===== config.mk =====
export PLATFORM = asap7
export DESIGN_NAME = bp_renew_scheduler
export DESIGN_NICKNAME = d
export VERILOG_FILES = /design/src/rtl/bp_pkg.sv /design/src/rtl/bp_renew_fifo.sv /design/src/rtl/bp_renew_scheduler.sv
export SDC_FILE = /design/constraint.sdc
export NUM_CORES = 1
export LEC_CHECK = 0
export ABC_AREA = 0
export BUFFER_PORTS_ARGS = -buffer_cell BUFx2_ASAP7_75t_R
export CAP_MARGIN = 25
export CELL_PAD_IN_SITES_DETAIL_PLACEMENT = 0
export CELL_PAD_IN_SITES_GLOBAL_PLACEMENT = 2
export CORE_ASPECT_RATIO = 1.75
export CORE_MARGIN = 2
export CORE_UTILIZATION = 41
export CORNER = WC
export CTS_BUF_LIST = BUFx4_ASAP7_75t_R BUFx8_ASAP7_75t_R
export CTS_CLUSTER_SIZE = 10
export DETAILED_ROUTE_END_ITERATION = 7
export GPL_TIMING_DRIVEN = 0
export PLACE_DENSITY = 0.85
export SLEW_MARGIN = 25
export SYNTH_ARGS = -nofsm -noshare
export SYNTH_HDL_FRONTEND = slang
export SYNTH_SLANG_ARGS = --single-unit

===== constraint.sdc =====
# times in ps, capacitances in fF
create_clock -name clk -period 740 [get_ports clk]
set_input_delay 37 -clock clk [delete_from_list [all_inputs] [get_ports clk]]
set_output_delay 37 -clock clk [all_outputs]
set_load 1 [all_outputs]

===== src/rtl/bp_pkg.sv =====
// rtl/bp_pkg.sv - shared types and constants for the branch-predictor renew scheduler
//
// Purpose: FSM state encoding, queued update-entry record and the statistics
//          saturation value, shared by bp_renew_fifo and bp_renew_scheduler.
// Contents:
//   bp_state_t  S_RUN / S_SWEEP / S_DONE
//   bp_entry_t  {addr, taken, pred}; addr is held at BP_MAX_AW bits so the
//               record stays fixed-width for any LOW_ADDR_WIDTH up to 16
//   STAT_MAX    saturation value of the optional statistics counters
package bp_pkg;

  typedef enum logic [1:0] {
    S_RUN   = 2'd0,
    S_SWEEP = 2'd1,
    S_DONE  = 2'd2
  } bp_state_t;

  localparam int BP_MAX_AW = 16;

  typedef struct packed {
    logic [BP_MAX_AW-1:0] addr;
    logic                 taken;
    logic                 pred;
  } bp_entry_t;

  localparam logic [15:0] STAT_MAX = 16'hFFFF;

endpackage


===== src/rtl/bp_renew_fifo.sv =====
// rtl/bp_renew_fifo.sv - in-order pending-update FIFO with synchronous flush
//
// Purpose: holds resolved-branch updates until the scheduler issues them.
// Ports:
//   clk, rst_n   clock, asynchronous active-low reset
//   i_push       write i_data at the tail (ignored when full or flushing)
//   i_data       entry to write
//   i_pop        drop the head entry (ignored when empty or flushing)
//   i_flush      empty the FIFO at the next edge; beats push and pop
//   o_head       current head entry, valid while !o_empty
//   o_empty      no entries held
//   o_full       DEPTH entries held
module bp_renew_fifo
  import bp_pkg::*;
#(
  parameter int DEPTH = 4
) (
  input  logic      clk,
  input  logic      rst_n,
  input  logic      i_push,
  input  bp_entry_t i_data,
  input  logic      i_pop,
  input  logic      i_flush,
  output bp_entry_t o_head,
  output logic      o_empty,
  output logic      o_full
);

  localparam int AW = $clog2(DEPTH);

  // One extra pointer bit: equal low bits with differing MSB means full.
  logic [AW:0] r_wr_ptr;
  logic [AW:0] r_rd_ptr;
  bp_entry_t   r_mem [DEPTH];
  logic        w_push;
  logic        w_pop;

  assign o_empty = (r_wr_ptr == r_rd_ptr);
  assign o_full  = (r_wr_ptr[AW] != r_rd_ptr[AW]) &&
                   (r_wr_ptr[AW-1:0] == r_rd_ptr[AW-1:0]);
  assign o_head  = r_mem[r_rd_ptr[AW-1:0]];
  assign w_push  = i_push && !o_full && !i_flush;
  assign w_pop   = i_pop && !o_empty && !i_flush;

  always_ff @(posedge clk or negedge rst_n) begin
    if (!rst_n) begin
      r_wr_ptr <= '0;
      r_rd_ptr <= '0;
    end else if (i_flush) begin
      r_wr_ptr <= '0;
      r_rd_ptr <= '0;
    end else begin
      if (w_push) r_wr_ptr <= r_wr_ptr + 1'b1;
      if (w_pop)  r_rd_ptr <= r_rd_ptr + 1'b1;
    end
  end

  always_ff @(posedge clk) begin
    if (w_push) r_mem[r_wr_ptr[AW-1:0]] <= i_data;
  end

endmodule


===== src/rtl/bp_renew_scheduler.sv =====
// rtl/bp_renew_scheduler.sv - sequences the local branch predictor renew port
//
// Purpose: queues resolved branches, issues at most one renew per cycle,
//          defers a renew colliding with a same-address lookup for at most
//          STALL_LIMIT cycles, and runs a full-table clear sweep on request.
// Optional: BP_RENEW_STATS_EN adds stat_issued / stat_mispred counters.
// Ports:
//   clk, rst_n                         clock, asynchronous active-low reset
//   resolve_valid/ready/addr/taken/pred  update handshake from execute
//   predict_valid/addr                 snooped fetch-side lookup
//   flush                              discard queued, not-yet-issued updates
//   sweep_req / sweep_busy / sweep_done  table clear request and status
//   renew_valid/addr/result, last_predict  registered renew port
//   stat_issued, stat_mispred          saturating counters (optional)
module bp_renew_scheduler
  import bp_pkg::*;
#(
  parameter int LOW_ADDR_WIDTH = 8,
  parameter int FIFO_DEPTH     = 4,
  parameter int STALL_LIMIT    = 3
) (
  input  logic                      clk,
  input  logic                      rst_n,
  input  logic                      resolve_valid,
  output logic                      resolve_ready,
  input  logic [LOW_ADDR_WIDTH-1:0] resolve_addr,
  input  logic                      resolve_taken,
  input  logic                      resolve_pred,
  input  logic                      predict_valid,
  input  logic [LOW_ADDR_WIDTH-1:0] predict_addr,
  input  logic                      flush,
  input  logic                      sweep_req,
  output logic                      sweep_busy,
  output logic                      sweep_done,
  output logic                      renew_valid,
  output logic [LOW_ADDR_WIDTH-1:0] renew_addr,
  output logic                      renew_result,
  output logic                      last_predict
`ifdef BP_RENEW_STATS_EN
  ,
  output logic [15:0]               stat_issued,
  output logic [15:0]               stat_mispred
`endif
);

  bp_state_t                 r_state;
  logic [3:0]                r_stall_cnt;
  logic [LOW_ADDR_WIDTH-1:0] r_sweep_cnt;

  bp_entry_t w_head;
  bp_entry_t w_in;
  logic      w_empty;
  logic      w_full;
  logic      w_in_run;
  logic      w_push;
  logic      w_pop;
  logic      w_conflict;
  logic      w_defer;
  logic      w_fifo_flush;

  assign w_in_run      = (r_state == S_RUN);
  assign resolve_ready = w_in_run && !w_full && !flush && !sweep_req;
  assign w_push        = resolve_valid && resolve_ready;
  assign w_in          = '{addr: BP_MAX_AW'(resolve_addr), taken: resolve_taken, pred: resolve_pred};

  // Defer only while under the stall budget; at the budget the head is forced out.
  assign w_conflict = predict_valid && !w_empty && (w_head.addr == BP_MAX_AW'(predict_addr));
  assign w_defer    = w_conflict && (r_stall_cnt < 4'(STALL_LIMIT));
  assign w_pop      = w_in_run && !w_empty && !w_defer && !flush && !sweep_req;

  // Entering the sweep discards the queue; a coincident flush collapses into it.
  assign w_fifo_flush = flush || (w_in_run && sweep_req);

  bp_renew_fifo #(
    .DEPTH (FIFO_DEPTH)
  ) u_fifo (
    .clk     (clk),
    .rst_n   (rst_n),
    .i_push  (w_push),
    .i_data  (w_in),
    .i_pop   (w_pop),
    .i_flush (w_fifo_flush),
    .o_head  (w_head),
    .o_empty (w_empty),
    .o_full  (w_full)
  );

  always_ff @(posedge clk or negedge rst_n) begin
    if (!rst_n) begin
      r_state      <= S_RUN;
      r_stall_cnt  <= '0;
      r_sweep_cnt  <= '0;
      sweep_busy   <= 1'b0;
      sweep_done   <= 1'b0;
      renew_valid  <= 1'b0;
      renew_addr   <= '0;
      renew_result <= 1'b0;
      last_predict <= 1'b0;
    end else begin
      renew_valid <= 1'b0;
      sweep_done  <= 1'b0;
      case (r_state)
        S_RUN: begin
          if (sweep_req) begin
            r_state     <= S_SWEEP;
            sweep_busy  <= 1'b1;
            r_sweep_cnt <= '0;
            r_stall_cnt <= '0;
          end else if (flush) begin
            r_stall_cnt <= '0;
          end else if (w_pop) begin
            renew_valid  <= 1'b1;
            renew_addr   <= w_head.addr[LOW_ADDR_WIDTH-1:0];
            renew_result <= w_head.taken;
            last_predict <= w_head.pred;
            r_stall_cnt  <= '0;
          end else if (w_defer) begin
            r_stall_cnt <= r_stall_cnt + 4'd1;
          end
        end
        S_SWEEP: begin
          renew_valid  <= 1'b1;
          renew_addr   <= r_sweep_cnt;
          renew_result <= 1'b0;
          last_predict <= 1'b0;
          if (r_sweep_cnt == {LOW_ADDR_WIDTH{1'b1}}) begin
            r_state     <= S_DONE;
            sweep_busy  <= 1'b0;
            sweep_done  <= 1'b1;
            r_sweep_cnt <= '0;
          end else begin
            r_sweep_cnt <= r_sweep_cnt + 1'b1;
          end
        end
        default: begin
          r_state <= S_RUN;
        end
      endcase
    end
  end

`ifdef BP_RENEW_STATS_EN
  // Counted at the edge that loads a queued entry into the renew registers.
  always_ff @(posedge clk or negedge rst_n) begin
    if (!rst_n) begin
      stat_issued  <= '0;
      stat_mispred <= '0;
    end else if (w_pop) begin
      if (stat_issued != STAT_MAX) stat_issued <= stat_issued + 16'd1;
      if ((w_head.taken != w_head.pred) && (stat_mispred != STAT_MAX))
        stat_mispred <= stat_mispred + 16'd1;
    end
  end
`endif

endmodule


===== asap7_excerpts/config.mk =====
# Excerpt of asap7/config.mk
# A value set with ?= is a default, which the design's own settings replace.
export DONT_USE_CELLS          = *x1p*_ASAP7* *xp*_ASAP7*
export DONT_USE_CELLS          += SDF* ICG*
export PLACE_DENSITY ?= 0.60
export MIN_ROUTING_LAYER       ?= M2
export MIN_CLK_ROUTING_LAYER   ?= M4
export MAX_ROUTING_LAYER       ?= M7

===== asap7_excerpts/tech.lef =====
# Excerpt of asap7/lef/asap7_tech_1x_201209.lef
LAYER M2
  TYPE ROUTING ;
  DIRECTION HORIZONTAL ;
  WIDTH 0.018 ;
  PITCH 0.045 0.036 ;
END M2
LAYER M3
  TYPE ROUTING ;
  DIRECTION VERTICAL ;
  PITCH 0.036 ;
  WIDTH 0.018 ;
END M3
LAYER M4
  TYPE ROUTING ;
  DIRECTION HORIZONTAL ;
  PITCH 0.048 ;
  WIDTH 0.024 ;
END M4
LAYER M5
  TYPE ROUTING ;
  DIRECTION VERTICAL ;
  PITCH 0.048 ;
  WIDTH 0.024 ;
END M5
LAYER M6
  TYPE ROUTING ;
  DIRECTION HORIZONTAL ;
  PITCH 0.064 ;
  WIDTH 0.032 ;
END M6
LAYER M7
  TYPE ROUTING ;
  DIRECTION VERTICAL ;
  PITCH 0.064 ;
  WIDTH 0.032 ;
  TYPE ROUTING ;
  DIRECTION VERTICAL ;
END M7
# Excerpt of asap7/lef/asap7sc7p5t_28_R_1x_220121a.lef
SITE asap7sc7p5t
  CLASS CORE ;
  SIZE 0.054 BY 0.270 ;
END asap7sc7p5t

===== asap7_excerpts/setRC.tcl =====
# Excerpt of asap7/setRC.tcl
# Resistance in kohm and capacitance in fF, per um of wire. Final timing uses extracted values instead.
set_layer_rc -layer M2 -resistance 4.62311E-02 -capacitance 1.84542E-01
set_layer_rc -layer M3 -resistance 3.63251E-02 -capacitance 1.53955E-01
set_layer_rc -layer M4 -resistance 2.03083E-02 -capacitance 1.89434E-01
set_layer_rc -layer M5 -resistance 1.93005E-02 -capacitance 1.71593E-01
set_layer_rc -layer M6 -resistance 1.18619E-02 -capacitance 1.76146E-01
set_layer_rc -layer M7 -resistance 1.25311E-02 -capacitance 1.47030E-01
set_wire_rc -signal -resistance 3.23151E-02 -capacitance 1.73323E-01
set_wire_rc -clock -resistance 5.13971E-02 -capacitance 1.44549E-01

===== asap7_excerpts/cells.lib =====
/* Excerpt of the cell library that the flow read, with its values unchanged. It holds, for a
   selection of cell families, the type with the most total area after synthesis (run 1). It also
   covers part of the worst setup path after synthesis (run 1). Some of that path's arcs have their
   delay table, with only the index points near the path's slews and loads. Where several tables fit
   an arc's edges, the slowest sets its delay; tables that set no delay on this path are left out.
   Further tables are examples, with their first few index points only. Units and nominal
   conditions, the same in each file, are given once. Everything else is left out. */
/* asap7/lib/NLDM/asap7sc7p5t_AO_RVT_SS_nldm_211120.lib.gz */
library (asap7sc7p5t_AO_RVT_SS_nldm_211120) {
  delay_model : table_lookup;
  capacitive_load_unit (1,ff);
  leakage_power_unit : "1pW";
  time_unit : "1ps";
  voltage_unit : "1V";
  input_threshold_pct_fall : 50;
  input_threshold_pct_rise : 50;
  nom_temperature : 100;
  nom_voltage : 0.63;
  output_threshold_pct_fall : 50;
  output_threshold_pct_rise : 50;
  slew_lower_threshold_pct_fall : 10;
  slew_lower_threshold_pct_rise : 10;
  slew_upper_threshold_pct_fall : 90;
  slew_upper_threshold_pct_rise : 90;
  operating_conditions (PVT_0P63V_100C) {
    process : 1;
    temperature : 100;
    voltage : 0.63;
  }
  lu_table_template (delay_template_7x7_x1) {
    variable_1 : input_net_transition;
    variable_2 : total_output_net_capacitance;
  }
  cell (AOI21x1_ASAP7_75t_R) {
    area : 0.11664;
    pin (Y) {
      direction : output;
      function : "(!A1 * !B) + (!A2 * !B)";
      timing () {
        related_pin : "A2";
        timing_sense : negative_unate;
        timing_type : combinational;
        cell_rise (delay_template_7x7_x1) {
          index_1 ("10, 20");
          index_2 ("2.88, 5.76");
          values ( \
            "30.0598, 48.3105", \
            "32.6812, 50.951" \
          );
        }
      }
    }
    pin (A1) {
      direction : input;
      capacitance : 1.02945;
      rise_capacitance : 1.02081;
      fall_capacitance : 1.02945;
    }
    pin (A2) {
      direction : input;
      capacitance : 0.885352;
      rise_capacitance : 0.885352;
      fall_capacitance : 0.883103;
    }
    pin (B) {
      direction : input;
      capacitance : 1.06635;
      rise_capacitance : 1.06635;
      fall_capacitance : 1.06424;
    }
  }
}
/* asap7/lib/NLDM/asap7sc7p5t_INVBUF_RVT_SS_nldm_220122.lib.gz */
library (asap7sc7p5t_INVBUF_RVT_SS_nldm_211120) {
  lu_table_template (delay_template_7x7_x1) {
    variable_1 : input_net_transition;
    variable_2 : total_output_net_capacitance;
  }
  cell (BUFx12f_ASAP7_75t_R) {
    area : 0.26244;
    pin (Y) {
      direction : output;
      function : "A";
      timing () {
        related_pin : "A";
        timing_sense : positive_unate;
        timing_type : combinational;
        cell_fall (delay_template_7x7_x1) {
          index_1 ("10, 20, 40, 80, 160");
          index_2 ("5.76, 11.52, 23.04");
          values ( \
            "25.4986, 28.969, 34.8363", \
            "29.0593, 32.5401, 38.3437", \
            "35.9052, 39.4659, 45.3064", \
            "45.8674, 49.6192, 55.7432", \
            "59.0847, 63.2252, 69.7302" \
          );
        }
      }
    }
    pin (A) {
      direction : input;
      capacitance : 2.17579;
      rise_capacitance : 2.17579;
      fall_capacitance : 2.17482;
    }
  }
  cell (BUFx6f_ASAP7_75t_R) {
    area : 0.1458;
    pin (Y) {
      direction : output;
      function : "A";
      timing () {
        related_pin : "A";
        timing_sense : positive_unate;
        timing_type : combinational;
        cell_rise (delay_template_7x7_x1) {
          index_1 ("80, 160, 320");
          index_2 ("2.88, 5.76");
          values ( \
            "41.9632, 45.89", \
            "55.0518, 59.2984", \
            "72.2747, 77.3622" \
          );
        }
      }
    }
    pin (A) {
      direction : input;
      capacitance : 1.11924;
      rise_capacitance : 1.11924;
      fall_capacitance : 1.11802;
    }
  }
}
/* asap7/lib/NLDM/asap7sc7p5t_OA_RVT_SS_nldm_211120.lib.gz */
library (asap7sc7p5t_OA_RVT_SS_nldm_211120) {
  lu_table_template (delay_template_7x7_x1) {
    variable_1 : input_net_transition;
    variable_2 : total_output_net_capacitance;
  }
  cell (OA211x2_ASAP7_75t_R) {
    area : 0.11664;
    pin (Y) {
      direction : output;
      function : "(A1 * B * C) + (A2 * B * C)";
      timing () {
        related_pin : "B";
        timing_sense : positive_unate;
        timing_type : combinational;
        when : "(A1 * A2 * C)";
        cell_fall (delay_template_7x7_x1) {
          index_1 ("10, 20, 40, 80");
          index_2 ("1.44, 2.88");
          values ( \
            "54.3689, 60.5942", \
            "57.5715, 63.7942", \
            "64.5959, 70.8144", \
            "79.7972, 85.8514" \
          );
        }
      }
    }
    pin (A1) {
      direction : input;
      capacitance : 0.452518;
      rise_capacitance : 0.450054;
      fall_capacitance : 0.452518;
    }
    pin (A2) {
      direction : input;
      capacitance : 0.481403;
      rise_capacitance : 0.481403;
      fall_capacitance : 0.480953;
    }
    pin (B) {
      direction : input;
      capacitance : 0.364942;
      rise_capacitance : 0.364942;
      fall_capacitance : 0.359935;
    }
    pin (C) {
      direction : input;
      capacitance : 0.375156;
      rise_capacitance : 0.375156;
      fall_capacitance : 0.368269;
    }
  }
  cell (OA21x2_ASAP7_75t_R) {
    area : 0.10206;
    leakage_power () {
      value : 2495.68;
    }
    pin (Y) {
      direction : output;
      function : "(A1 * B) + (A2 * B)";
    }
    pin (A1) {
      direction : input;
      capacitance : 0.513005;
      rise_capacitance : 0.508331;
      fall_capacitance : 0.513005;
    }
    pin (A2) {
      direction : input;
      capacitance : 0.542924;
      rise_capacitance : 0.542924;
      fall_capacitance : 0.542145;
    }
    pin (B) {
      direction : input;
      capacitance : 0.531608;
      rise_capacitance : 0.531608;
      fall_capacitance : 0.525547;
    }
  }
  cell (OA33x2_ASAP7_75t_R) {
    area : 0.1458;
    pin (Y) {
      direction : output;
      function : "(A1 * B1) + (A1 * B2) + (A1 * B3) + (A2 * B1) + (A2 * B2) + (A2 * B3) + (A3 * B1) + (A3 * B2) + (A3 * B3)";
      timing () {
        related_pin : "A3";
        timing_sense : positive_unate;
        timing_type : combinational;
        when : "(!A1 * !A2 * B1 * B2 * !B3)";
        cell_fall (delay_template_7x7_x1) {
          index_1 ("20, 40");
          index_2 ("1.44, 2.88");
          values ( \
            "63.9563, 70.936", \
            "69.1477, 76.1134" \
          );
        }
      }
    }
    pin (A1) {
      direction : input;
      capacitance : 0.47547;
      rise_capacitance : 0.475469;
      fall_capacitance : 0.47547;
    }
    pin (A2) {
      direction : input;
      capacitance : 0.447283;
      rise_capacitance : 0.447283;
      fall_capacitance : 0.445937;
    }
    pin (A3) {
      direction : input;
      capacitance : 0.509;
      rise_capacitance : 0.509;
      fall_capacitance : 0.501864;
    }
    pin (B1) {
      direction : input;
      capacitance : 0.507334;
      rise_capacitance : 0.502964;
      fall_capacitance : 0.507334;
    }
    pin (B2) {
      direction : input;
      capacitance : 0.487607;
      rise_capacitance : 0.484076;
      fall_capacitance : 0.487607;
    }
    pin (B3) {
      direction : input;
      capacitance : 0.543279;
      rise_capacitance : 0.543279;
      fall_capacitance : 0.542943;
    }
  }
}
/* asap7/lib/NLDM/asap7sc7p5t_SEQ_RVT_SS_nldm_220123.lib */
library (asap7sc7p5t_SEQ_RVT_SS_nldm_220123) {
  lu_table_template (delay_template_7x7) {
    variable_1 : input_net_transition;
    variable_2 : total_output_net_capacitance;
  }
  power_lut_template (passive_power_template_7x1) {
    variable_1 : input_transition_time;
  }
  cell (DFFASRHQNx1_ASAP7_75t_R) {
    area : 0.37908;
    leakage_power () {
      value : 4004.39;
    }
    pin (QN) {
      direction : output;
      function : "IQN";
      timing () {
        related_pin : "CLK";
        timing_sense : non_unate;
        timing_type : rising_edge;
        cell_fall (delay_template_7x7) {
          index_1 ("5, 10");
          index_2 ("1.44, 2.88, 5.76");
          values ( \
            "89.6984, 103.894, 124.444", \
            "91.5516, 105.75, 126.286" \
          );
        }
      }
    }
    pin (CLK) {
      direction : input;
      capacitance : 0.433982;
      rise_capacitance : 0.433982;
      fall_capacitance : 0.433396;
      internal_power () {
        when : "(!D * !RESETN * !SETN * !QN)";
        rise_power (passive_power_template_7x1) {
          index_1 ("5, 10");
          values ( \
            "0.212268, 0.210696" \
          );
        }
      }
    }
    pin (D) {
      direction : input;
      capacitance : 0.527811;
      rise_capacitance : 0.527811;
      fall_capacitance : 0.521693;
    }
    pin (RESETN) {
      direction : input;
      capacitance : 0.704025;
      rise_capacitance : 0.704025;
      fall_capacitance : 0.701066;
    }
    pin (SETN) {
      direction : input;
      capacitance : 1.02641;
      rise_capacitance : 1.02641;
      fall_capacitance : 1.0259;
    }
    ff (IQN,IQNN) {
      clear : "!SETN";
      clocked_on : "CLK";
      next_state : "!D";
      preset : "!RESETN";
    }
  }
}
/* asap7/lib/NLDM/asap7sc7p5t_SIMPLE_RVT_SS_nldm_211120.lib.gz */
library (asap7sc7p5t_SIMPLE_RVT_SS_nldm_211120) {
  lu_table_template (delay_template_7x7_x1) {
    variable_1 : input_net_transition;
    variable_2 : total_output_net_capacitance;
  }
  power_lut_template (power_template_7x7_x1) {
    variable_1 : input_transition_time;
    variable_2 : total_output_net_capacitance;
  }
  cell (AND4x1_ASAP7_75t_R) {
    area : 0.10206;
    pin (Y) {
      direction : output;
      function : "(A * B * C * D)";
      timing () {
        related_pin : "A";
        timing_sense : positive_unate;
        timing_type : combinational;
        cell_fall (delay_template_7x7_x1) {
          index_1 ("10, 20, 40");
          index_2 ("0.72, 1.44");
          values ( \
            "22.4108, 26.4043", \
            "25.9846, 29.9849", \
            "32.0956, 36.1623" \
          );
        }
      }
    }
    pin (A) {
      direction : input;
      capacitance : 0.553061;
      rise_capacitance : 0.552403;
      fall_capacitance : 0.553061;
    }
    pin (B) {
      direction : input;
      capacitance : 0.510941;
      rise_capacitance : 0.510941;
      fall_capacitance : 0.502132;
    }
    pin (C) {
      direction : input;
      capacitance : 0.507309;
      rise_capacitance : 0.507309;
      fall_capacitance : 0.496968;
    }
    pin (D) {
      direction : input;
      capacitance : 0.526481;
      rise_capacitance : 0.526481;
      fall_capacitance : 0.514802;
    }
  }
  cell (NAND2x1_ASAP7_75t_R) {
    area : 0.08748;
    leakage_power () {
      value : 1019.9;
    }
    pin (Y) {
      direction : output;
      function : "(!A) + (!B)";
      internal_power () {
        related_pin : "B";
        rise_power (power_template_7x7_x1) {
          index_1 ("5, 10");
          index_2 ("0.72, 1.44");
          values ( \
            "0.154834, 0.159677", \
            "0.148475, 0.154539" \
          );
        }
      }
    }
    pin (A) {
      direction : input;
      capacitance : 0.924899;
      rise_capacitance : 0.924899;
      fall_capacitance : 0.89242;
    }
    pin (B) {
      direction : input;
      capacitance : 0.924444;
      rise_capacitance : 0.924352;
      fall_capacitance : 0.924444;
    }
  }
}

# Use of the excerpt's cells after synthesis (run 1)
[synth_cells_by_type] cell_type="DFFASRHQNx1" n=33 area_um2=12.510
[synth_cells_by_type] cell_type="NAND2x1" n=60 area_um2=5.249
[synth_cells_by_type] cell_type="OA21x2" n=45 area_um2=4.593
[synth_cells_by_type] cell_type="OA211x2" n=17 area_um2=1.983
[synth_cells_by_type] cell_type="AOI21x1" n=8 area_um2=0.933
[synth_cells_by_type] cell_type="BUFx12f" n=2 area_um2=0.525
[synth_cells_by_type] cell_type="AND4x1" n=3 area_um2=0.306
[synth_cells_by_type] cell_type="BUFx6f" n=2 area_um2=0.292
[synth_cells_by_type] cell_type="OA33x2" n=1 area_um2=0.146
[synth_cells_by_type] cell_type="types not in the excerpt (26)" n=224 area_um2=27.644
[synth_cells_by_type] cell_type="total" n=395 area_um2=54.179

# Slew, load and delay along the worst setup path after synthesis (run 1)
# No wires, ideal clock.
[synth_path_start] path_type="flip-flop to flip-flop" launch_clk_at_ps=0.0
[synth_path_arcs] cell_type="DFFASRHQNx1" pins="CLK->QN" edges="rise->fall" input_slew_ps=0.0 output_load_fF=2.17 arc_delay_ps=95.1
[synth_path_arcs] cell_type="BUFx12f" pins="A->Y" edges="fall->fall" input_slew_ps=52.6 output_load_fF=8.18 arc_delay_ps=40.6
[synth_path_arcs] cell_type="BUFx12f" pins="A->Y" edges="fall->fall" input_slew_ps=16.4 output_load_fF=7.29 arc_delay_ps=28.7
[synth_path_arcs] cell_type="OA211x2" pins="A1->Y" edges="fall->fall" input_slew_ps=14.2 output_load_fF=1.46 arc_delay_ps=51.0
[synth_path_arcs] cell_type="OA33x2" pins="A3->Y" edges="fall->fall" input_slew_ps=24.8 output_load_fF=0.36 arc_delay_ps=60.0
[synth_path_arcs] cell_type="OA211x2" pins="B->Y" edges="fall->fall" input_slew_ps=21.0 output_load_fF=0.55 arc_delay_ps=54.1
[synth_path_arcs] cell_type="AND4x1" pins="A->Y" edges="fall->fall" input_slew_ps=20.0 output_load_fF=0.88 arc_delay_ps=26.9
[synth_path_arcs] cell_type="AOI21x1" pins="A2->Y" edges="fall->rise" input_slew_ps=14.5 output_load_fF=5.02 arc_delay_ps=44.8
[synth_path_arcs] cell_type="BUFx6f" pins="A->Y" edges="rise->rise" input_slew_ps=81.2 output_load_fF=4.88 arc_delay_ps=44.9
[synth_path_arcs] cell_type="AO21x1" pins="A2->Y" edges="rise->rise" input_slew_ps=20.5 output_load_fF=0.54 arc_delay_ps=28.1
[synth_path_arcs] cell_type="AND3x2" pins="C->Y" edges="rise->rise" input_slew_ps=15.3 output_load_fF=0.53 arc_delay_ps=39.6
[synth_capture] t_arrival_ps=513.7 required_time_ps=704.8 setup_slack_ps=191.1

==> results of run 1 <==
-- where the power goes --
part	switching, µW	internal (µW)
Sequential	9.86	98.6
Clock	32.7	23.3
Combinational	27.7	35.5
-- through the flow --
stage / instances / utilization (%) / cell area, µm² / hold WS [ps] / setup WS [ps]
2_1_floorplan: 427 / - / 55.6 / 8.75 / 191
3_3_place_gp: 574 / 48.2 / 61.5 / 82.5 / 141
3_5_place_dp: 574 / 48.2 / 61.5 / 84.6 / 139
4_1_cts: 602 / 50.1 / 63.9 / 0.331 / 136
5_1_grt: 608 / 50.6 / 64.5 / 5.22 / 110
6_report: 608 / 50.6 / 64.5 / 10.3 / 134
-- state kept, by name, summed over array words and instances, names as in the netlist --
| name | cells |
|---|---|
| u_fifo.r_mem | 40 |
| u_fifo.r_rd_ptr | 3 |
| r_state | 2 |
| last_predict | 1 |
| sweep_busy | 1 |
| renew_valid | 1 |
| renew_addr | 8 |
| u_fifo.r_wr_ptr | 3 |
| sweep_done | 1 |
| renew_result | 1 |
| r_stall_cnt | 4 |
| r_sweep_cnt | 8 |
-- area by class of cell --
type,instances,area (µm²),area share (%)
tie cells,33,1.44,2.24
repair buffers,55,4.21,6.53
flip-flops and latches,73,24.2,37.5
inverters,51,2.23,3.46
clock buffers,10,1.09,1.69
plain buffers,23,2.26,3.50
clock inverters,6,0.437,0.678
well taps,110,3.21,4.97
multi-input cells,247,25.5,39.5
-- cell families after synthesis --
logic type,after synthesis
AOI/OAI and AO/OA,109
DFF,73
buffers and inverters,74
xor gates and xnor gates,9
other,1
and+or+nand+nor,129
-- worst reg2reg max path, stage by stage (launching register included) --
cell         delay [ps]
DFFASRHQNx1         134
INVx1                48
BUFx3                51
OA211x2              46
NOR2x1               30
XOR2x2               58
AND3x1               43
AOI21x1              40
BUFx6f               46
AO32x1               57
AOI21x1              23
-- cell usage in the layout (no fill, tap or decap), drive strengths merged --
cell and instances:
BUF 88, NAND2 60, INV 57, OA21 45
DFFHQN 40, DFFASRHQN 33, TIEHI 33, OA211 17
AO21 17, NOR2 16, AND2 14, AND3 14
OR2 10, OR3 8, AOI21 8, XOR2 7
AOI221 6, AO32 5, AND4 3, OAI22 3
XNOR2 2, OAI21 2, NAND3 2, AO22 2
OA33 1, AND5 1, AOI22 1, OA22 1
OR4 1, AO221 1
-- routing by layer --
layer | track usage [%] | vias to the layer above | wire length (µm)
M7 | 0 | - | 0
M6 | 0 | 0 | 0
M5 | 1.90 | 0 | 35
M4 | 1.58 | 32 | 60
M3 | 13.7 | 118 | 654
M2 | 11.3 | 2043 | 412
M1 | - | 1471 | -
-- worst min-delay path by stage --
stage | endpoint | slack [ps]
final | u_fifo.r_mem[0][0]$_DFFE_PP_ | 10
after floorplan | last_predict$_DFFE_PN0P_ | 9
after global routing | u_fifo.r_mem[0][5]$_DFFE_PP_ | 5
after detailed placement | sweep_busy$_DFFE_PN0P_ | 85
after global placement | r_stall_cnt[2]$_DFFE_PN0P_ | 83
after CTS | u_fifo.r_wr_ptr[0]$_DFFE_PN0P_ | 0.3
==> flow_summary.ini, run 1 <==
[global_route]
grt_max_degree = 34
grt_pass1_wl_um = 1830
grt_use_total_pct = 5.92
grt_pass1_vias = 3476
overflow = 0

[worst_setup_path]
cpPeakStageDelay_ps = 134
start_kind = flip-flop
cp.arrival_ps = 667
cp_slowest_cell = DFFASRHQNx1
r2r_cells = 10
reg2reg_from = u_fifo.r_rd_ptr[0]$_DFFE_PN0P_
cp-startpoint = u_fifo.r_rd_ptr[0]$_DFFE_PN0P_
required_ps = 800
crit_chain = INVx1 -> BUFx3 -> OA211x2 -> NOR2x1 -> XOR2x2 -> AND3x1 -> AOI21x1 -> BUFx6f -> AO32x1 -> AOI21x1
critical_path_class = flip-flop to flip-flop
cp-end-kind = flip-flop
critPathMostFrequentCell = AOI21x1
path_max_fanout = 10
r2r_slack_ps = 134
critical-path-top-delay-family = compound AO/OA/AOI/OAI gates
endpoint = renew_addr[1]$_DFFE_PN0P_
cp.buffers_inverters = 3
cp.depth = 10
reg2reg_to = renew_addr[1]$_DFFE_PN0P_

[detailed_routing]
wl_per_cell_um = 1.91
vias = 3664
vias_per_cell = 6.03
antenna_left = 0
drc = 0
drtPass1Iterations = 3
drt_iter0_drc = 88
wl_um = 1160

[clock_tree]
post-cts-setup-buffers = 0
hold_buffers = 12
clock-root-buffer = BUFx4
clock_latency_ps = 92
clockBufferDepth = 2
cts_buffers = 9
path_clk_slew_ps = 37
ctsHtreeMaxLevel = 3
cts_sinks = 73
cts_tree = built
post_cts_resized = 0

[logic_synthesis]
synth_seq_area_share_pct = 44.6
synth-async-reset-ratio_pct = 45.2
synth.area.top_cells = DFFASRHQNx1 23%, DFFHQNx1 22%, NAND2x1 9.7%
synth_area_per_cell_um2 = 0.137
syn_inst = 395
synth-main-ff-cell = DFFHQNx1
yosysTopAreaCell = DFFASRHQNx1
synth-adder-area-share_pct = 0
synth_xor_area_share_pct = 2.66
synth_comb_area_leader = compound AO/OA/AOI/OAI gates
yosysMostFrequentCell = NAND2x1
yosys.area_share.simple_pct = 21.6
syn-cell-area_um2 = 54.2
synth_common_cells = 60 x NAND2x1, 51 x INVx1, 45 x OA21x2
synth_compound_area_share_pct = 22.7
yosysWarnings = 1
synth_top_area_share_pct = 23.1
ys_types = 35
ys_ff_latch = 73

[power]
powerDensity_nw_per_um2 = 3540
power_uw = 228
ir_worst_vdd_mv = 0.941
leakage_uw = 0.763

[layout]
n_antenna_cell = 0
nFillCells = 687
fin_nets = 517
area_delta_synth_final_pct = 19.1
drive_above_1_share_pct = 39.2

[timing]
slew_headroom_pct = 67.3
clock_skew_ps = 6.61
drv_slew = 0
setup_viol = 0
final.period_utilization_pct = 81.9
max_freq_mhz = 1650
tightestPinTransition_ps = 105
min_period_ps = 606
grt_setup_unrepaired = no
hold_viol_final = 0
tns_ps = 0

[floorplan]
dieWidth_um = 12.7
ios = 38
die_y_um = 19.2
initial_core_util_pct = 42.5
die-area_um2 = 244
num_rows = 55
core_area_um2 = 128

[run_status]
run_status = finished, final reports clean

[hold_path]
holdCritPathClass = input port to flip-flop
hold_start = resolve_pred
hold_depth = 3

[place]
numPortBuffers = 37
dp_hpwl_um = 886
globalplace.congestion = 0.566

[run]
drv_cap = 0
No activity file was read; power rests on OpenSTA's default activity.
==> inputs of run 2 (changes only) <==
clock period = 600 ps   (was 740 ps; I/O delays follow)
==> run 2 against run 1 <==
  * Wire length increased by 0.60%
  * Core utilization grew 0.51 points
  * Fmax grew 2.0%
  * Largest power group unchanged
  * Combinational power increased by 24%
  * Global-route usage is essentially flat
  * Critical path type unchanged
  * Cell count increased by 1.6%
  * Final area is 1.0% higher
  * Die area is the same
  * First-iteration DRC count shrank 26%
  * Critical path depth grew 1
  * Clock skew rose by 0.17 ps
  * Clock power rose by 23%
==> flow_summary.ini, run 2 (synthesis gave the netlist of run 1 again) <==
[place]
globalplace.congestion = 0.566
dp_slack_ps = -0.748
numPortBuffers = 37
dp_cells = 574
dp_hpwl_um = 886

[detailed_routing]
drc = 0
antenna_left = 0
drtPass1Iterations = 3
vias_per_cell = 5.98
vias = 3695
wl_um = 1170
wl_per_cell_um = 1.89
drt_iter0_drc = 65

[layout]
final_cells = 618
area_delta_synth_final_pct = 20.3
final_common_cell = BUFx2
fin_nets = 527
most-common-layout-cells = 78 x BUFx2, 60 x NAND2x1, 50 x INVx1, 45 x OA21x2, 40 x DFFHQNx1
n_antenna_cell = 0
largest_reg_flops = 40
drive_above_1_share_pct = 40.6

[clock_tree]
path_clk_slew_ps = 36
ctsHtreeMaxLevel = 3
cts_sinks = 73
clockBufferDepth = 2
cts_buffers = 9
cts_tree = built
clock-root-buffer = BUFx4
clock_latency_ps = 92

[hold_path]
holdCritPathClass = input port to flip-flop

[timing]
slew_headroom_pct = 40.9
final.period_utilization_pct = 99.1
grt_setup_unrepaired = yes
hold_viol_final = 0
max_freq_mhz = 1680
tightestPinTransition_ps = 189
setup_viol = 0
layout_setup_ws_ps = 5.56
min_period_ps = 594
clock_skew_ps = 6.79
tns_ps = 0
drv_slew = 0
fin_hold_ws_ps = 5.06

[power]
powerDensity_nw_per_um2 = 4320
ir_worst_vdd_mv = 1.16
power_uw = 282
leakage_uw = 0.780

[global_route]
grt_pass1_wl_um = 1830
grt_use_total_pct = 5.93
grt_pass1_vias = 3494
overflow = 0
grt_max_degree = 28

[worst_setup_path]
cp-end-kind = flip-flop
critical_path_class = flip-flop to flip-flop
required_ps = 668
path_max_fanout = 10
cp.arrival_ps = 663
start_kind = flip-flop

[run_status]
run_status = finished, final reports clean

[floorplan]
ios = 38
initial_core_util_pct = 42.5
core_area_um2 = 128
dieWidth_um = 12.7
num_rows = 55
die_y_um = 19.2
die-area_um2 = 244

[run]
drv_cap = 0
==> run 2: path summary, 6_finish.rpt <==
kind,start,slack (ps),depth (start not counted),end
setup / recovery,u_fifo.r_rd_ptr[1]$_DFFE_PN0P_,6,11,u_fifo.r_rd_ptr[2]$_DFFE_PN0P_
hold / removal,resolve_addr[4],5,3,u_fifo.r_mem[3][6]$_DFFE_PP_
setup reg to reg,u_fifo.r_rd_ptr[1]$_DFFE_PN0P_,6,11,u_fifo.r_rd_ptr[2]$_DFFE_PN0P_
hold reg to reg,sweep_busy$_DFFE_PN0P_,82,1,sweep_busy$_DFFE_PN0P_
max in group asynchronous,rst_n,466,4,renew_result$_DFFE_PN0P_
min in group asynchronous,rst_n,12,3,r_stall_cnt[3]$_DFFE_PN0P_
==> run 2: power by group <==
part | switching [µW] | leakage, µW | total [µW] | internal [µW]
registers | 12.1 | 0.202 | 134 | 122
clock network | 40.2 | 0.0245 | 68.9 | 28.7
logic | 34.4 | 0.554 | 78.8 | 43.9
==> run 2: metrics by stage <==
step           util, %  area, µm²
3_3_place_gp      48.2       61.5
3_5_place_dp      48.2       61.5
4_1_cts           50.4       64.3
6_report          51.1       65.2
5_1_grt           51.1       65.2
2_1_floorplan        -       55.6
==> run 2: cell type report <==
class	count	area [µm²]
fill	696	62.3
multi-input combinational	247	25.5
sequential	73	24.2
timing repair buffer	65	4.77
tap	110	3.21
buffer	23	2.35
inverter	51	2.25
tie	33	1.44
clock buffer	10	1.09
clock inverter	6	0.437
==> run 2: layer usage <==
metal  vias to the layer above  wire (µm)  GRT usage, %
M1                        1491          -             -
M7                           -          0             0
M6                           0          0             0
M3                         128        659          13.7
M2                        2044        411          11.3
M4                          32         63          1.59
M5                           0         34          1.90
==> run 2: timing repair <==
| action | in CTS | in global routing |
|---|---|---|
| cloned | 0 | 1 |
| endpoints found under the hold margin | 77 | 21 |
| resized for setup | 0 | 3 |
| setup buffers | 1 | 3 |
| hold buffers | 16 | 7 |
| setup endpoints to repair | 2 | 4 |
| pin swaps | 0 | 3 |
==> run 2: critical path, cell delays in order, from the launching register on <==
cell and delay (ps):
DFFASRHQNx1 97, BUFx12 50, XOR2x2 53, OR3x1 36, AND5x1 71, OA211x2 46, AND4x1 47, AOI21x1 36
BUFx3 45, BUFx12f 32, AOI21x1 17, OA21x2 36
==> inputs of run 3 (changes only) <==
==> constraint.sdc (replaced) <==
# times in ps, capacitances in fF
create_clock -name clk -period 600 [get_ports clk]
set_input_delay 0 -clock clk [delete_from_list [all_inputs] [get_ports clk]]
set_output_delay 0 -clock clk [all_outputs]
set_load 1 [all_outputs]
==> run 3 against run 2 <==
  * Register-to-register slack improved by 5 ps
  * Largest cell class unchanged
  * Total power increased by 1.1%
  * Critical path depth unchanged
==> flow_summary.ini, run 3 (synthesis gave the netlist of run 1 again) <==
[detailed_routing]
vias = 3828
drc = 0
wl_per_cell_um = 1.84
drt_iter0_drc = 102
wl_um = 1180
drtPass1Iterations = 3
antenna_left = 0
vias_per_cell = 5.97

[floorplan]
die-area_um2 = 244
dieWidth_um = 12.7
num_rows = 55
initial_core_util_pct = 42.5
ios = 38
die_y_um = 19.2
core_area_um2 = 128

[layout]
fin_util_pct = 52.6
area_delta_synth_final_pct = 23.8
most-common-layout-cells = 98 x BUFx2, 60 x NAND2x1, 50 x INVx1, 45 x OA21x2, 40 x DFFHQNx1
largest_reg_flops = 40
n_antenna_cell = 0
final_common_cell = BUFx2
drive_above_1_share_pct = 43.1
fin_nets = 550

[global_route]
grt_pass1_wl_um = 1870
grt_max_degree = 34
overflow = 0
grt_use_total_pct = 6.01
grt_pass1_vias = 3600

[clock_tree]
ctsHtreeMaxLevel = 3
clock_latency_ps = 92
path_clk_slew_ps = 37
cts_sinks = 73
cts_buffers = 9
clockBufferDepth = 2
cts_tree = built
clock-root-buffer = BUFx4

[hold_path]
hold_start = sweep_req
holdCritPathClass = input port to flip-flop

[power]
switching_share_pct = 30.7
leakage_uw = 0.808
p_comb_share_pct = 28.8
powerDensity_nw_per_um2 = 4240
ir_worst_vdd_mv = 1.17
p_seq_share_pct = 47.0
power_uw = 285
power_switching_uw = 87.4
p_int_uw = 197
pwr-share-clk_pct = 24.2

[timing]
drv_slew = 0
slew_headroom_pct = 67.9
min_period_ps = 589
layout_setup_ws_ps = 10.8
max_freq_mhz = 1700
grt_setup_unrepaired = yes
final.period_utilization_pct = 98.2
clock_skew_ps = 6.67
tightestPinTransition_ps = 103
hold_viol_final = 0
setup_viol = 0

[run_status]
run_status = finished, final reports clean

[place]
dp_slack_ps = -0.748
globalplace.congestion = 0.566
numPortBuffers = 37
dp_hpwl_um = 886

[worst_setup_path]
cp-startpoint = u_fifo.r_rd_ptr[1]$_DFFE_PN0P_
cpPeakStageDelay_ps = 97
required_ps = 668
critical-path-top-delay-family = simple AND/OR/NAND/NOR gates
cp_slowest_cell = DFFASRHQNx1
start_kind = flip-flop
cp-end-kind = flip-flop
reg2reg_from = u_fifo.r_rd_ptr[1]$_DFFE_PN0P_
cp.buffers_inverters = 3
crit_chain = BUFx12 -> XOR2x2 -> OR3x1 -> AND5x1 -> OA211x2 -> AND4x1 -> AOI21x1 -> BUFx3 -> BUFx12f -> AOI21x1 -> OA21x2
path_max_fanout = 10
critical_path_class = flip-flop to flip-flop
critPathMostFrequentCell = AOI21x1
cp.arrival_ps = 657

[run]
drv_cap = 0
[run 3: cell count changes in the layout (fill, tap and decap cells not counted), sizes merged]
cell  change
BUF      +23
[run 3: path summary, 6_finish.rpt]
kind                            slack [ps]  cells after the start                             end
min in group asynchronous               12                      6      r_stall_cnt[1]$_DFFE_PN0P_
worst min register to register          82                      1          sweep_busy$_DFFE_PN0P_
worst max-delay path                    11                     11  u_fifo.r_rd_ptr[2]$_DFFE_PN0P_
worst max register to register          11                     11  u_fifo.r_rd_ptr[2]$_DFFE_PN0P_
max in group asynchronous              465                      8  u_fifo.r_wr_ptr[1]$_DFFE_PN0P_
worst min-delay path                     7                      5          sweep_busy$_DFFE_PN0P_
[run 3: worst register-to-register path, stage by stage, from the launching register on]
cell and delay, ps:
DFFASRHQNx1 97, BUFx12 48, XOR2x2 53, OR3x1 36
AND5x1 71, OA211x2 46, AND4x1 47, AOI21x1 36
BUFx3 44, BUFx12f 33, AOI21x1 18, OA21x2 36
[run 3: per-stage QoR]
step / hold slack, ps / TNS (ps) / std cells / area [µm²]
2_1_floorplan: -28.2 / 0 / 427 / 55.6
3_3_place_gp: 48.5 / 0 / 574 / 61.5
3_5_place_dp: 49.1 / -0.748 / 574 / 61.5
4_1_cts: 5.21 / 0 / 634 / 66.2
5_1_grt: 5.98 / -1.28 / 641 / 67.1
6_report: 7.25 / 0 / 641 / 67.1
[run 3: per-layer routing]
metal / GRT usage, % / vias to the layer above / part of all wire [%] / wire, µm
M1: - / 1537 / - / -
M2: 11.3 / 2128 / 35 / 411
M3: 14.0 / 131 / 57 / 671
M4: 1.59 / 32 / 5.2 / 62
M5: 1.90 / 0 / 3.0 / 35
M6: 0 / 0 / 0 / 0
M7: 0 / - / 0 / 0
[run 3: layout make-up]
| class | count | area (µm²) |
|---|---|---|
| clock buffers | 10 | 1.09 |
| well taps | 110 | 3.21 |
| repair buffers | 88 | 6.66 |
| flip-flops and latches | 73 | 24.2 |
| fillers | 693 | 60.4 |
| inverters | 51 | 2.25 |
| clock inverters | 6 | 0.437 |
| plain buffers | 23 | 2.35 |
| tie cells | 33 | 1.44 |
| multi-input cells | 247 | 25.5 |
[run 3: power by group through the flow]
stage,Sequential (µW),Combinational [µW],Clock [µW]
global placement,137,76.4,0
finish,134,81.9,69.0
CTS,134,81.5,70.3
floorplan,136,61.1,0
global route,135,86.8,73.3
detailed placement,138,76.9,0
[run 3: repair_timing]
item	in CTS	in global routing
cloned	0	1
endpoints found under the setup margin	2	4
hold buffers	43	2
resized for setup	0	3
setup buffers	1	2
pin swaps	0	3
endpoints found under the hold margin	84	5
